--- config.mk ---
export PLATFORM = asap7
export DESIGN_NAME = block_serializer_64x10bit_flat
export DESIGN_NICKNAME = d
export VERILOG_FILES = /design/src/rtl/block_serializer_64x10bit_pkg.sv /design/src/rtl/block_serializer_64x10bit_if.sv /design/src/rtl/block_serializer_64x10bit_order_rom.sv /design/src/rtl/block_serializer_64x10bit.sv /design/src/flat_wrapper.sv
export SDC_FILE = /design/constraint.sdc
export NUM_CORES = 1
export LEC_CHECK = 0
export BUFFER_PORTS_ARGS = -buffer_cell BUFx4_ASAP7_75t_R
export CORE_MARGIN = 2
export CORE_UTILIZATION = 50
export CORNER = TC
export CTS_BUF_LIST = BUFx4_ASAP7_75t_R
export CTS_CLUSTER_SIZE = 24
export DETAILED_ROUTE_END_ITERATION = 7
export MAX_ROUTING_LAYER = M5
export PLACE_DENSITY = 0.8
export SYNTH_ARGS = -nofsm -noshare
export SYNTH_HDL_FRONTEND = slang
export SYNTH_HIERARCHICAL = 1
export SYNTH_MINIMUM_KEEP_SIZE = 0
export SYNTH_SLANG_ARGS = --single-unit
--- constraint.sdc ---
# times in ps, capacitances in fF
create_clock -name clock -period 460 [get_ports clock]
set_clock_uncertainty 15 [all_clocks]
set_input_delay 46 -clock clock [delete_from_list [all_inputs] [get_ports clock]]
set_output_delay 46 -clock clock [all_outputs]
set_load 1 [all_outputs]
--- src/rtl/block_serializer_64x10bit_pkg.sv ---
// rtl/block_serializer_64x10bit_pkg.sv - shared constants, zigzag table and block unpack helper
// Package jpeg_blk_pkg:
//   BLK_DEPTH / BLK_DW / BLK_BITS : block geometry (64 samples x 10 bits = 640 bits)
//   ZIGZAG                        : JPEG zigzag scan, beat -> raster source index
//   state_t                       : serializer control states
//   unpack_sample()               : extract sample k from a packed block (sample 0 in MSBs)
package jpeg_blk_pkg;

    localparam int BLK_DEPTH = 64;
    localparam int BLK_DW    = 10;
    localparam int BLK_BITS  = BLK_DEPTH * BLK_DW;

    localparam logic [5:0] ZIGZAG [BLK_DEPTH] = '{
        6'd0,  6'd1,  6'd8,  6'd16, 6'd9,  6'd2,  6'd3,  6'd10,
        6'd17, 6'd24, 6'd32, 6'd25, 6'd18, 6'd11, 6'd4,  6'd5,
        6'd12, 6'd19, 6'd26, 6'd33, 6'd40, 6'd48, 6'd41, 6'd34,
        6'd27, 6'd20, 6'd13, 6'd6,  6'd7,  6'd14, 6'd21, 6'd28,
        6'd35, 6'd42, 6'd49, 6'd56, 6'd57, 6'd50, 6'd43, 6'd36,
        6'd29, 6'd22, 6'd15, 6'd23, 6'd30, 6'd37, 6'd44, 6'd51,
        6'd58, 6'd59, 6'd52, 6'd45, 6'd38, 6'd31, 6'd39, 6'd46,
        6'd53, 6'd60, 6'd61, 6'd54, 6'd47, 6'd55, 6'd62, 6'd63
    };

    typedef enum logic {
        ST_IDLE   = 1'b0,
        ST_STREAM = 1'b1
    } state_t;

    function automatic logic [BLK_DW-1:0] unpack_sample(input logic [BLK_BITS-1:0] blk,
                                                        input logic [5:0]          k);
        return blk[BLK_BITS - 1 - BLK_DW * int'(k) -: BLK_DW];
    endfunction

endpackage

--- src/rtl/block_serializer_64x10bit_if.sv ---
// rtl/block_serializer_64x10bit_if.sv - block input / sample output handshake bundle
// Signals:
//   in_valid, in_ready, in_block_640bits : block input handshake (sample 0 in MSBs)
//   flush                                : synchronous abort of the current block
//   out_valid, out_ready                 : sample output handshake
//   out_data, out_index, out_last        : sample, beat number 0..63, last-beat flag
// Modports: master = producer/consumer side, slave = serializer side.
interface block_serializer_64x10bit_if;
    import jpeg_blk_pkg::*;

    logic                in_valid;
    logic                in_ready;
    logic [BLK_BITS-1:0] in_block_640bits;
    logic                flush;
    logic                out_valid;
    logic                out_ready;
    logic [BLK_DW-1:0]   out_data;
    logic [5:0]          out_index;
    logic                out_last;

    modport master (
        output in_valid, in_block_640bits, flush, out_ready,
        input  in_ready, out_valid, out_data, out_index, out_last
    );

    modport slave (
        input  in_valid, in_block_640bits, flush, out_ready,
        output in_ready, out_valid, out_data, out_index, out_last
    );

endinterface

--- src/rtl/block_serializer_64x10bit_order_rom.sv ---
// rtl/block_serializer_64x10bit_order_rom.sv - beat number to source sample index
// Module blk_order_rom. Macro ZIGZAG_ORDER_EN selects JPEG zigzag order; otherwise raster.
// Ports:
//   beat : output beat number 0..63
//   src  : index of the stored sample to present on that beat
module blk_order_rom
    import jpeg_blk_pkg::*;
(
    input  logic [5:0] beat,
    output logic [5:0] src
);

`ifdef ZIGZAG_ORDER_EN
    assign src = ZIGZAG[beat];
`else
    assign src = beat;
`endif

endmodule

--- src/rtl/block_serializer_64x10bit.sv ---
// rtl/block_serializer_64x10bit.sv - captures a 64x10-bit block and streams it one sample per beat
// Optional macro ZIGZAG_ORDER_EN: stream in JPEG zigzag order instead of raster order.
// Ports:
//   clock   : rising-edge clock
//   reset_n : asynchronous active-low reset
//   bus     : slave side of block_serializer_64x10bit_if (block in, samples out, flush)
module block_serializer_64x10bit
    import jpeg_blk_pkg::*;
#(
    parameter int DATA_WIDTH = BLK_DW,
    parameter int DEPTH      = BLK_DEPTH
) (
    input  logic                         clock,
    input  logic                         reset_n,
    block_serializer_64x10bit_if.slave   bus
);

    state_t                state;
    logic [5:0]            beat;
    logic [DATA_WIDTH-1:0] storage [DEPTH];
    logic [5:0]            src;
    logic                  last_beat;
    logic                  out_hs;
    logic                  in_hs;

    assign last_beat = (beat == 6'd63);
    assign out_hs    = (state == ST_STREAM) && bus.out_ready;

    // Accepting on the last output beat lets the next block follow with no bubble;
    // flush always blocks acceptance in the cycle it is asserted.
    assign bus.in_ready = !bus.flush && ((state == ST_IDLE) || (out_hs && last_beat));
    assign in_hs        = bus.in_valid && bus.in_ready;

    always_ff @(posedge clock or negedge reset_n) begin
        if (!reset_n) begin
            state <= ST_IDLE;
            beat  <= 6'd0;
        end else if (bus.flush) begin
            state <= ST_IDLE;
            beat  <= 6'd0;
        end else if (in_hs) begin
            state <= ST_STREAM;
            beat  <= 6'd0;
        end else if (out_hs) begin
            if (last_beat) begin
                state <= ST_IDLE;
                beat  <= 6'd0;
            end else begin
                beat <= beat + 6'd1;
            end
        end
    end

    always_ff @(posedge clock or negedge reset_n) begin
        if (!reset_n) begin
            for (int k = 0; k < DEPTH; k++) begin
                storage[k] <= '0;
            end
        end else if (in_hs) begin
            for (int k = 0; k < DEPTH; k++) begin
                storage[k] <= unpack_sample(bus.in_block_640bits, 6'(k));
            end
        end
    end

    blk_order_rom u_order_rom (
        .beat (beat),
        .src  (src)
    );

    assign bus.out_valid = (state == ST_STREAM);
    assign bus.out_data  = storage[src];
    assign bus.out_index = beat;
    assign bus.out_last  = last_beat;

endmodule

--- src/flat_wrapper.sv ---
// flat-port wrapper written by rule: the top's interface ports become plain ports
module block_serializer_64x10bit_flat import jpeg_blk_pkg::*;
#(
    parameter int DATA_WIDTH = BLK_DW,
    parameter int DEPTH      = BLK_DEPTH
)
  (clock, reset_n, bus_in_valid, bus_in_block_640bits, bus_flush, bus_out_ready, bus_in_ready, bus_out_valid, bus_out_data, bus_out_index, bus_out_last);
  block_serializer_64x10bit_if bus_i ();
  input  logic clock;
  input  logic reset_n;
  input wire logic [$bits(bus_i.in_valid)-1:0] bus_in_valid;
  input wire logic [$bits(bus_i.in_block_640bits)-1:0] bus_in_block_640bits;
  input wire logic [$bits(bus_i.flush)-1:0] bus_flush;
  input wire logic [$bits(bus_i.out_ready)-1:0] bus_out_ready;
  output wire logic [$bits(bus_i.in_ready)-1:0] bus_in_ready;
  output wire logic [$bits(bus_i.out_valid)-1:0] bus_out_valid;
  output wire logic [$bits(bus_i.out_data)-1:0] bus_out_data;
  output wire logic [$bits(bus_i.out_index)-1:0] bus_out_index;
  output wire logic [$bits(bus_i.out_last)-1:0] bus_out_last;
  assign bus_i.in_valid = bus_in_valid;
  assign bus_i.in_block_640bits = bus_in_block_640bits;
  assign bus_i.flush = bus_flush;
  assign bus_i.out_ready = bus_out_ready;
  assign bus_in_ready = bus_i.in_ready;
  assign bus_out_valid = bus_i.out_valid;
  assign bus_out_data = bus_i.out_data;
  assign bus_out_index = bus_i.out_index;
  assign bus_out_last = bus_i.out_last;
  block_serializer_64x10bit #(.DATA_WIDTH(DATA_WIDTH), .DEPTH(DEPTH)) u_core (.clock(clock), .reset_n(reset_n), .bus(bus_i));
endmodule
== Yosys cells after proc, flatten, opt, wreduce, memory -nomap -nowiden ==
Cells that the tools add are included.

* Flip-flop bits (word level): 647
* Output and inout bits: 19
* Logic and storage cells: 91

* Bitwise operators: 2
* Mux-type cells: 11
* Reductions and logical operators: 9
* Equal/unequal tests: 1
* Magnitude comparators: 1
* Add/sub/neg operators: 1

{| class="wikitable"
|+ Operators with widths
! operator !! count
|-
| $bmux W10 S6 || 1
|-
| $mux W6 || 4
|-
| $mux W10 || 2
|-
| $ge A7 B7 Y1 const B || 1
|-
| $not A6 Y7 || 1
|-
| $add A6 B1 Y6 const B || 1
|-
| $eq A6 B6 Y1 const B || 1
|-
| $reduce_bool A3 Y1 || 2
|-
| $logic_and A1 B1 Y1 || 4
|-
| $mux W1 || 4
|-
| $reduce_and A2 Y1 || 1
|-
| $logic_not A1 Y1 || 1
|-
| $logic_or A1 B1 Y1 || 1
|-
| $not A1 Y1 || 1
|}

== Longest topological paths before layout ==
Gate-level depths: netlist of run 1.

* Depth after elaboration: 7
* Gate-level depth with buffers: 11

== By module ==
Netlist of run 1, hierarchy kept.

{| class="wikitable"
|+ By module, submodules not included
! module !! cells each !! area an instance (um^2) !! instances
|-
| block_serializer_64x10bit || 3300 || 485.018 || 1
|-
| blk_order_rom || 6 || 0.437 || 1
|}

== Worst setup path after synthesis of run 1 ==
OpenSTA, ideal clock, no wires.

* Path kind: register -> output
* Start: reg u_core.beat[0], in the netlist u_core/bus.out_index[0]
* End: out bus_out_data[0]
* Arrival time: 345.7 ps
* Required time: 399.0 ps
* Stages on the path, launching flop included: 12
* Path slack: 53.3 ps
* Cells stage by stage: DFFASRHQNx1 -> INVx1 -> BUFx2 -> BUFx3 -> BUFx3 -> BUFx4f -> BUFx3 -> NAND2x1 -> OA211x2 -> OR5x1 -> OA211x2 -> AO31x2

* Cells in the longest elaborated chain, start to end: 4

{| class="wikitable"
|+ Ends and longest elaborated chain
! item !! line !! source
|-
| start, declared || block_serializer_64x10bit.sv:19 || <nowiki>logic [5:0] beat;</nowiki>
|-
| start signal, assigned || block_serializer_64x10bit.sv:49 || <nowiki>beat <= beat + 6'd1;</nowiki>
|-
| $not A6 Y7 (not written as such) || block_serializer_64x10bit.sv:72 || <nowiki>assign bus.out_data = storage[src];</nowiki>
|-
| $bmux W10 S6 || block_serializer_64x10bit.sv:72 ||
|-
| $mux W10 (not written as such) (2 in a row) || block_serializer_64x10bit.sv:72 ||
|-
| end, declared || flat_wrapper.sv:17 || <nowiki>output wire logic [$bits(bus_i.out_data)-1:0] bus_out_data;</nowiki>
|}

No other way between the ends. The select of a mux whose other input is x is not followed.

== Worst setup path after layout of run 1 ==
* Start: reg u_core.beat[0], in the netlist u_core/bus.out_index[0]
* End: out bus_out_data[9]

The elaborated chain is that of the path after synthesis.

==> results of run 1 <==
-- routing by layer --
layer	wire length (µm)	share of wire	vias to the layer above	track usage
M7	0	0	-	-
M6	0	0	0	-
M5	1530	0.070	0	0.0610
M4	4070	0.19	1279	0.0724
M3	11000	0.51	7873	0.308
M2	5170	0.24	27200	0.323
M1	-	-	17400	-
-- logic make-up after synthesis --
group	Yosys count
AO/OA/AOI/OAI	991
AND/OR/NAND/NOR	1087
flip-flops	647
other	1
buffers and inverters	579
XOR/XNOR	1
-- flip-flops by register name (all words and copies together) (netlist names) --
signal / cells
u_core/storage: 640
u_core/bus.out_index: 6
u_core/bus.out_valid: 1
-- worst max-delay path, delay by kind of cell (launching register included) --
family / cells / cell delay [ps]
compound gates: 3 / 112
flops: 1 / 62
buf+inv: 5 / 111
simple gates: 2 / 69
-- cell usage after synthesis (all sizes together) (3+ instances only) --
master,n,area share
AO31,7,0.0034
NOR2,646,0.12
OR4,13,0.0027
AO33,16,0.0048
OR2,4,0.00072
OR3,6,0.0011
AO21,651,0.12
AND3,5,0.00090
BUF,259,0.063
AND4,3,0.00063
NAND2,338,0.061
DFFASRHQN,647,0.51
OA211,315,0.076
AND2,5,0.0010
OR5,67,0.016
INV,320,0.029
-- how the worst max path moves through the flow --
stage                                        from              end  slack, ps  cells past startpoint
after floorplan           u_core/bus.out_index[0]  bus_out_data[0]         53                     11
after CTS                 u_core/bus.out_index[0]  bus_out_data[2]       -103                      9
final                     u_core/bus.out_index[0]  bus_out_data[9]        -96                     10
after global routing      u_core/bus.out_index[1]  bus_out_data[6]       -111                      9
after detailed placement  u_core/bus.out_index[0]  bus_out_data[1]         15                      9
after global placement    u_core/bus.out_index[0]  bus_out_data[1]         16                      9
-- power groups by stage --
stage / Sequential (mW) / Combinational (mW) / Clock (mW)
after detailed placement: 2.00 / 1.06 / 0
after global placement: 2.00 / 1.04 / 0
final: 2.00 / 1.71 / 1.31
after global routing: 2.01 / 1.74 / 1.34
after floorplan: 1.96 / 0.797 / 0
after CTS: 1.97 / 1.32 / 1.24
-- stage by stage --
step / TNS, ps / total power, mW
final: -925 / 5.03
after global routing: -1096 / 5.09
after CTS: -977 / 4.54
after detailed placement: 0 / 3.06
after global placement: 0 / 3.05
after floorplan: 0 / 2.76
-- what timing repair did --
action | 4_1_cts | 5_1_grt
pin swaps | 20 | 53
hold buffers | 992 | 1196
cloned | 13 | 17
setup endpoints to repair | 10 | 10
setup buffers | 8 | 20
endpoints found under the hold margin | 956 | 652
-- cell type report --
cell class                      count  area [µm²]  area share
Clock buffer                      162        16.5      0.0217
Clock inverter                     20        1.21     0.00159
Inverter                          320        14.2      0.0187
Multi-Input combinational cell   2079         196       0.258
Sequential cell                   647         245       0.322
Tap cell                          286        8.34      0.0110
Tie cell                          647        28.3      0.0372
Timing Repair Buffer             3004         251       0.329
Timing Repair inverter              3       0.277    0.000364
==> qor.txt, run 1 <==
R2R depth -> 11
Number of global-route vias before repair -> 38800
Die width -> 35.2 µm
Routed Wire Length -> 21.8 mm
Flop pwr share -> 0.399
Vias -> 53700
Flops & latches, synth -> 647
N_diodes -> 0
Core Area -> 957 µm²
Post-DP HPWL -> 11.3 mm
Clk root buf -> BUFx4
Largest family of logic cells by synthesized area -> compound AO/OA/AOI/OAI gates
Finish-stage setup viols -> 18
Row count -> 114
Worst Path Max Fanout -> 15
Post-synthesis compound-gate area fraction -> 0.202
Iter 0 DRT Violations -> 2055
Switching Fraction -> 0.336
Clk slew on worst S/H paths -> 18 ps
WL/cell -> 3.04 µm
RSZ-0062 raised after global routing -> true
Total CTS buffers -> 112
Syn_area_per_cell -> 0.147 µm²
HP Class -> in -> reg
Least-Margin Pin Slew -> 229 ps
Final min period -> 556 ps
Worst path cell trace -> BUFx6f -> INVx8 -> BUFx12f -> BUFx12f -> NAND2x1 -> OA211x2 -> OR5x1 -> OA211x2 -> AO31x2 -> BUFx6f
Vias per std cell -> 7.49
Place WS -> 15.2 ps
Outcome -> complete, but fails checks
CP Capture Type -> primary output
Final worst setup slack -> -96.1 ps
Nets -> 7459
Hold WS -> -28.2 ps
Port bufs -> 663
Die ar. -> 0.00124 mm²
Power Dens Cells -> 6610 mW/mm²
Crit path required time -> 399 ps
Grt ovf -> 0
Crit start category -> register
Commonest cells after routing, fill and taps aside -> 2187 x BUFx2, 818 x BUFx4, 648 x AO21x1
Worst hold stages -> 4
GPL Wtd Cong -> 0.690
Sw Pwr -> 1.69 mW
Fillers -> 2893
Clock power frac -> 0.260
Total GRT Usage -> 0.202
Mapped cell area -> 485 µm²
Sink Count -> 647
Worst slew margin -> 0.283
Netlist cell types -> 24
Gate Count Post-Synth -> 3306
Crit path DAT -> 495 ps
Non-Filler Instances -> 7168
Cells after DPL -> 4741
Pleak -> 586 nW
Syn-to-layout area delta -> 56.7%
Clock Latency Late Sink -> 123 ps
Largest net degree at the start of global routing -> 109
Pre-antenna DRT Iters -> 6
Simple-gate share of the synthesized area -> 0.201
Seq/Total Area, Yosys -> 0.505
Initial Util -> 0.507
Max Cap Viol -> 0
Share of cells above drive strength 1 -> 0.516
RR Startpoint -> u_core/bus.out_index[0]
Final period util -> 1.21
Commonest non-fill, non-tap cell in the layout -> BUFx2
TritonCTS clock tree -> done
Failing checks -> negative hold slack, negative setup slack
Global-route wire length before repair -> 23.6 mm
Max IR drop VDD -> 2950 µV
Worst R2R End -> u_core/storage[339]
F_max -> 1800 MHz
Post-DP Area -> 572 µm²
Area share of fa/ha/maj cells after synthesis -> 0
Cell Int Power -> 3.34 mW
Xor/xnor cell area share of the yosys netlist -> 0.000330
Remaining DRCs -> 0
WHS Endpoint -> u_core/storage[155]
CP max stage cell -> DFFASRHQNx1
Fraction of registers with async set/reset -> 1.00
Top_reg_cell synth -> DFFASRHQNx1
Fin. max-slew vios -> 0
WS Path Type -> reg -> out
Clock Path Buffers -> 3
Utilization after layout -> 0.795
Die Height -> 35.2 µm
Hold Path Origin -> bus_in_block_640bits[155]
IO Pins -> 664
Hold Vio Cnt, Final -> 484
H-tree levels -> 3
ANT nets after route -> 0
Combinational power share -> 0.341
Reg2Reg Setup Slack -> -5 ps
Design Area, Final -> 761 µm²
Synth warn -> 34
CP max stage delay -> 62 ps
No activity file was read; power rests on OpenSTA's default activity.
==> inputs of run 2 (changes only) <==
Settings changed: CTS_BUF_LIST BUFx4_ASAP7_75t_R to BUFx4_ASAP7_75t_R BUFx8_ASAP7_75t_R.
==> qor.txt, run 2 (same netlist as run 1, synthesis figures left out) <==
CP Capture Type -> primary output (unchanged)
Final period util -> 1.18 (was 1.21)
H-tree levels -> 3 (unchanged)
Die ar. -> 0.00124 mm² (unchanged)
Crit path DAT -> 480 ps (was 495 ps)
Crit path buffers/inverters -> 4 (was 5)
Initial Util -> 0.507 (unchanged)
Worst Path Max Fanout -> 41 (was 15)
CP max stage delay -> 69 ps (was 62 ps)
R2R depth -> 10 (was 11)
TritonCTS clock tree -> done (unchanged)
Max Cap Viol -> 0 (unchanged)
Vias -> 51000 (was 53700)
Clk slew on worst S/H paths -> 14 ps (was 18 ps)
Least-Margin Pin Slew -> 306 ps (was 229 ps)
Share of cells above drive strength 1 -> 0.492 (was 0.516)
Utilization after layout -> 0.775 (was 0.795)
Hold Vio Cnt, Final -> 0 (was 484)
Pleak -> 568 nW (was 586 nW)
Worst path cell trace -> INVx4 -> INVx8 -> BUFx12f -> NAND2x1 -> AO33x2 -> OR4x1 -> AND4x1 -> AO21x2 -> BUFx4 (was BUFx6f -> INVx8 -> BUFx12f -> BUFx12f -> NAND2x1 -> OA211x2 -> OR5x1 -> OA211x2 -> AO31x2 -> BUFx6f)
Core Area -> 957 µm² (unchanged)
Crit start category -> register (unchanged)
Clock Path Buffers -> 3 (unchanged)
WS Path Type -> reg -> out (unchanged)
Delay-heaviest family, CP -> buffers and inverters (was compound AO/OA/AOI/OAI gates)
CP max stage cell -> DFFASRHQNx1 (unchanged)
F_max -> 1850 MHz (was 1800 MHz)
ANT nets after route -> 0 (unchanged)
Final worst setup slack -> -81.3 ps (was -96.1 ps)
Nets -> 7149 (was 7459)
Worst slew margin -> 0.0430 (was 0.283)
HP Class -> in -> reg (unchanged)
Fin. max-slew vios -> 0 (unchanged)
Post-DP Area -> 572 µm² (unchanged)
Commonest cells after routing, fill and taps aside -> 1931 x BUFx2, 691 x BUFx4, 648 x AO21x1 (was 2187 x BUFx2, 818 x BUFx4, 648 x AO21x1)
Die width -> 35.2 µm (unchanged)
Outcome -> complete, but fails checks (unchanged)
Remaining DRCs -> 0 (unchanged)
Total GRT Usage -> 0.204 (was 0.202)
Die Height -> 35.2 µm (unchanged)
Hold WS -> 11.3 ps (was -28.2 ps)
WP depth -> 9 (was 10)
Number of global-route vias before repair -> 38500 (was 38800)
Design Area, Final -> 742 µm² (was 761 µm²)
Worst hold stages -> 4 (unchanged)
Reg with most FFs -> u_core/storage (unchanged)
Power Dens Cells -> 6940 mW/mm² (was 6610 mW/mm²)
Row count -> 114 (unchanged)
Largest net degree at the start of global routing -> 109 (unchanged)
Finish-stage setup viols -> 57 (was 18)
Failing checks -> negative setup slack (was negative hold slack, negative setup slack)
Crit path required time -> 399 ps (about the same)
Post-DP HPWL -> 11.3 mm (unchanged)
Number of flip-flops under the largest register name -> 640 (unchanged)
Clock Latency Late Sink -> 97 ps (was 123 ps)
Iter 0 DRT Violations -> 1963 (was 2055)
Max IR drop VDD -> 2840 µV (was 2950 µV)
Final min period -> 541 ps (was 556 ps)
Total CTS buffers -> 79 (was 112)
Routed Wire Length -> 20.4 mm (was 21.8 mm)
Syn-to-layout area delta -> 52.8% (was 56.7%)
Global-route wire length before repair -> 23.9 mm (was 23.6 mm)
Port bufs -> 663 (unchanged)
Sink Count -> 647 (unchanged)
GPL Wtd Cong -> 0.690 (unchanged)
N_diodes -> 0 (unchanged)
Clk root buf -> BUFx8 (was BUFx4)
WL/cell -> 2.98 µm (was 3.04 µm)
RSZ-0062 raised after global routing -> true (unchanged)
Pre-antenna DRT Iters -> 5 (was 6)
Commonest non-fill, non-tap cell in the layout -> BUFx2 (unchanged)
Grt ovf -> 0 (unchanged)
Vias per std cell -> 7.45 (was 7.49)
IO Pins -> 664 (unchanged)
[run 2: cell count changes in the layout (fill, tap and decap cells not counted), moves of 3 or more]
cell	change
NAND2x1	+3
BUFx2	-256
BUFx3	-5
BUFx4f	-7
BUFx4	-127
BUFx16f	+3
BUFx8	+96
BUFx12f	-7
NAND2x2	-3
INVx3	+3
INVx2	-14
BUFx6f	-10
[run 2: path summary, 6_finish.rpt]
path / endpoint / slack [ps] / from
setup / recovery: bus_out_data[1] / -81 / u_core/bus.out_index[0]
hold reg to reg: u_core/bus.out_index[4] / 64 / u_core/bus.out_index[4]
hold / removal: u_core/storage[624] / 11 / bus_in_block_640bits[624]
min in group asynchronous: u_core/storage[510] / 16 / reset_n
setup reg to reg: u_core/storage[256] / -48 / u_core/bus.out_index[2]
max in group asynchronous: u_core/storage[159] / 306 / reset_n
[run 2: worst reg2reg max path, stage by stage, from the launching register on]
cell         delay [ps]
DFFASRHQNx1          65
BUFx3                25
BUFx3                18
OR3x1                38
OR3x1                41
AOI21x1              20
AND2x4               41
BUFx12f              40
NOR2x1              145
AO21x1               33
BUFx2                22
[run 2: cell type report]
type	count	area (µm²)
flip-flops and latches	647	245
repair buffers	2729	229
fillers	3077	216
multi-input cells	2079	196
tie cells	647	28.3
clock buffers	126	19.9
inverters	320	14.2
well taps	286	8.34
clock inverters	8	0.525
repair inverters	1	0.0875
[run 2: repair_timing]
| item | 4_1_cts | 5_1_grt |
|---|---|---|
| endpoints found under the setup margin | 10 | 11 |
| cloned | 9 | 9 |
| hold buffers | 981 | 950 |
| pin swaps | 10 | 19 |
| setup buffers | 9 | 13 |
| hold endpoints to repair | 741 | 320 |
[run 2: stage by stage]
stage / instances / total power [mW] / setup TNS (ps) / worst slack, ps
floorplan: 3952 / 2.76 / 0 / 53.3
global placement: 4741 / 3.05 / 0 / 16.1
detailed placement: 4741 / 3.06 / 0 / 15.2
CTS: 5874 / 4.72 / -729 / -76.2
global route: 6843 / 5.22 / -872 / -91.7
finish: 6843 / 5.15 / -1639 / -81.3
[run 2: where the power goes]
part	leakage [nW]	internal (mW)	switching, mW
Combinational	431	0.964	0.706
Sequential	110	1.73	0.277
Clock	27.0	0.823	0.647
[run 2: routing by layer]
layer | GRT usage | wire length, µm | up-vias
M1 | - | - | 16700
M2 | 0.327 | 5010 | 26000
M7 | - | 0 | -
M5 | 0.0554 | 1420 | 0
M4 | 0.0740 | 3720 | 1037
M3 | 0.316 | 10300 | 7144
M6 | - | 0 | 0
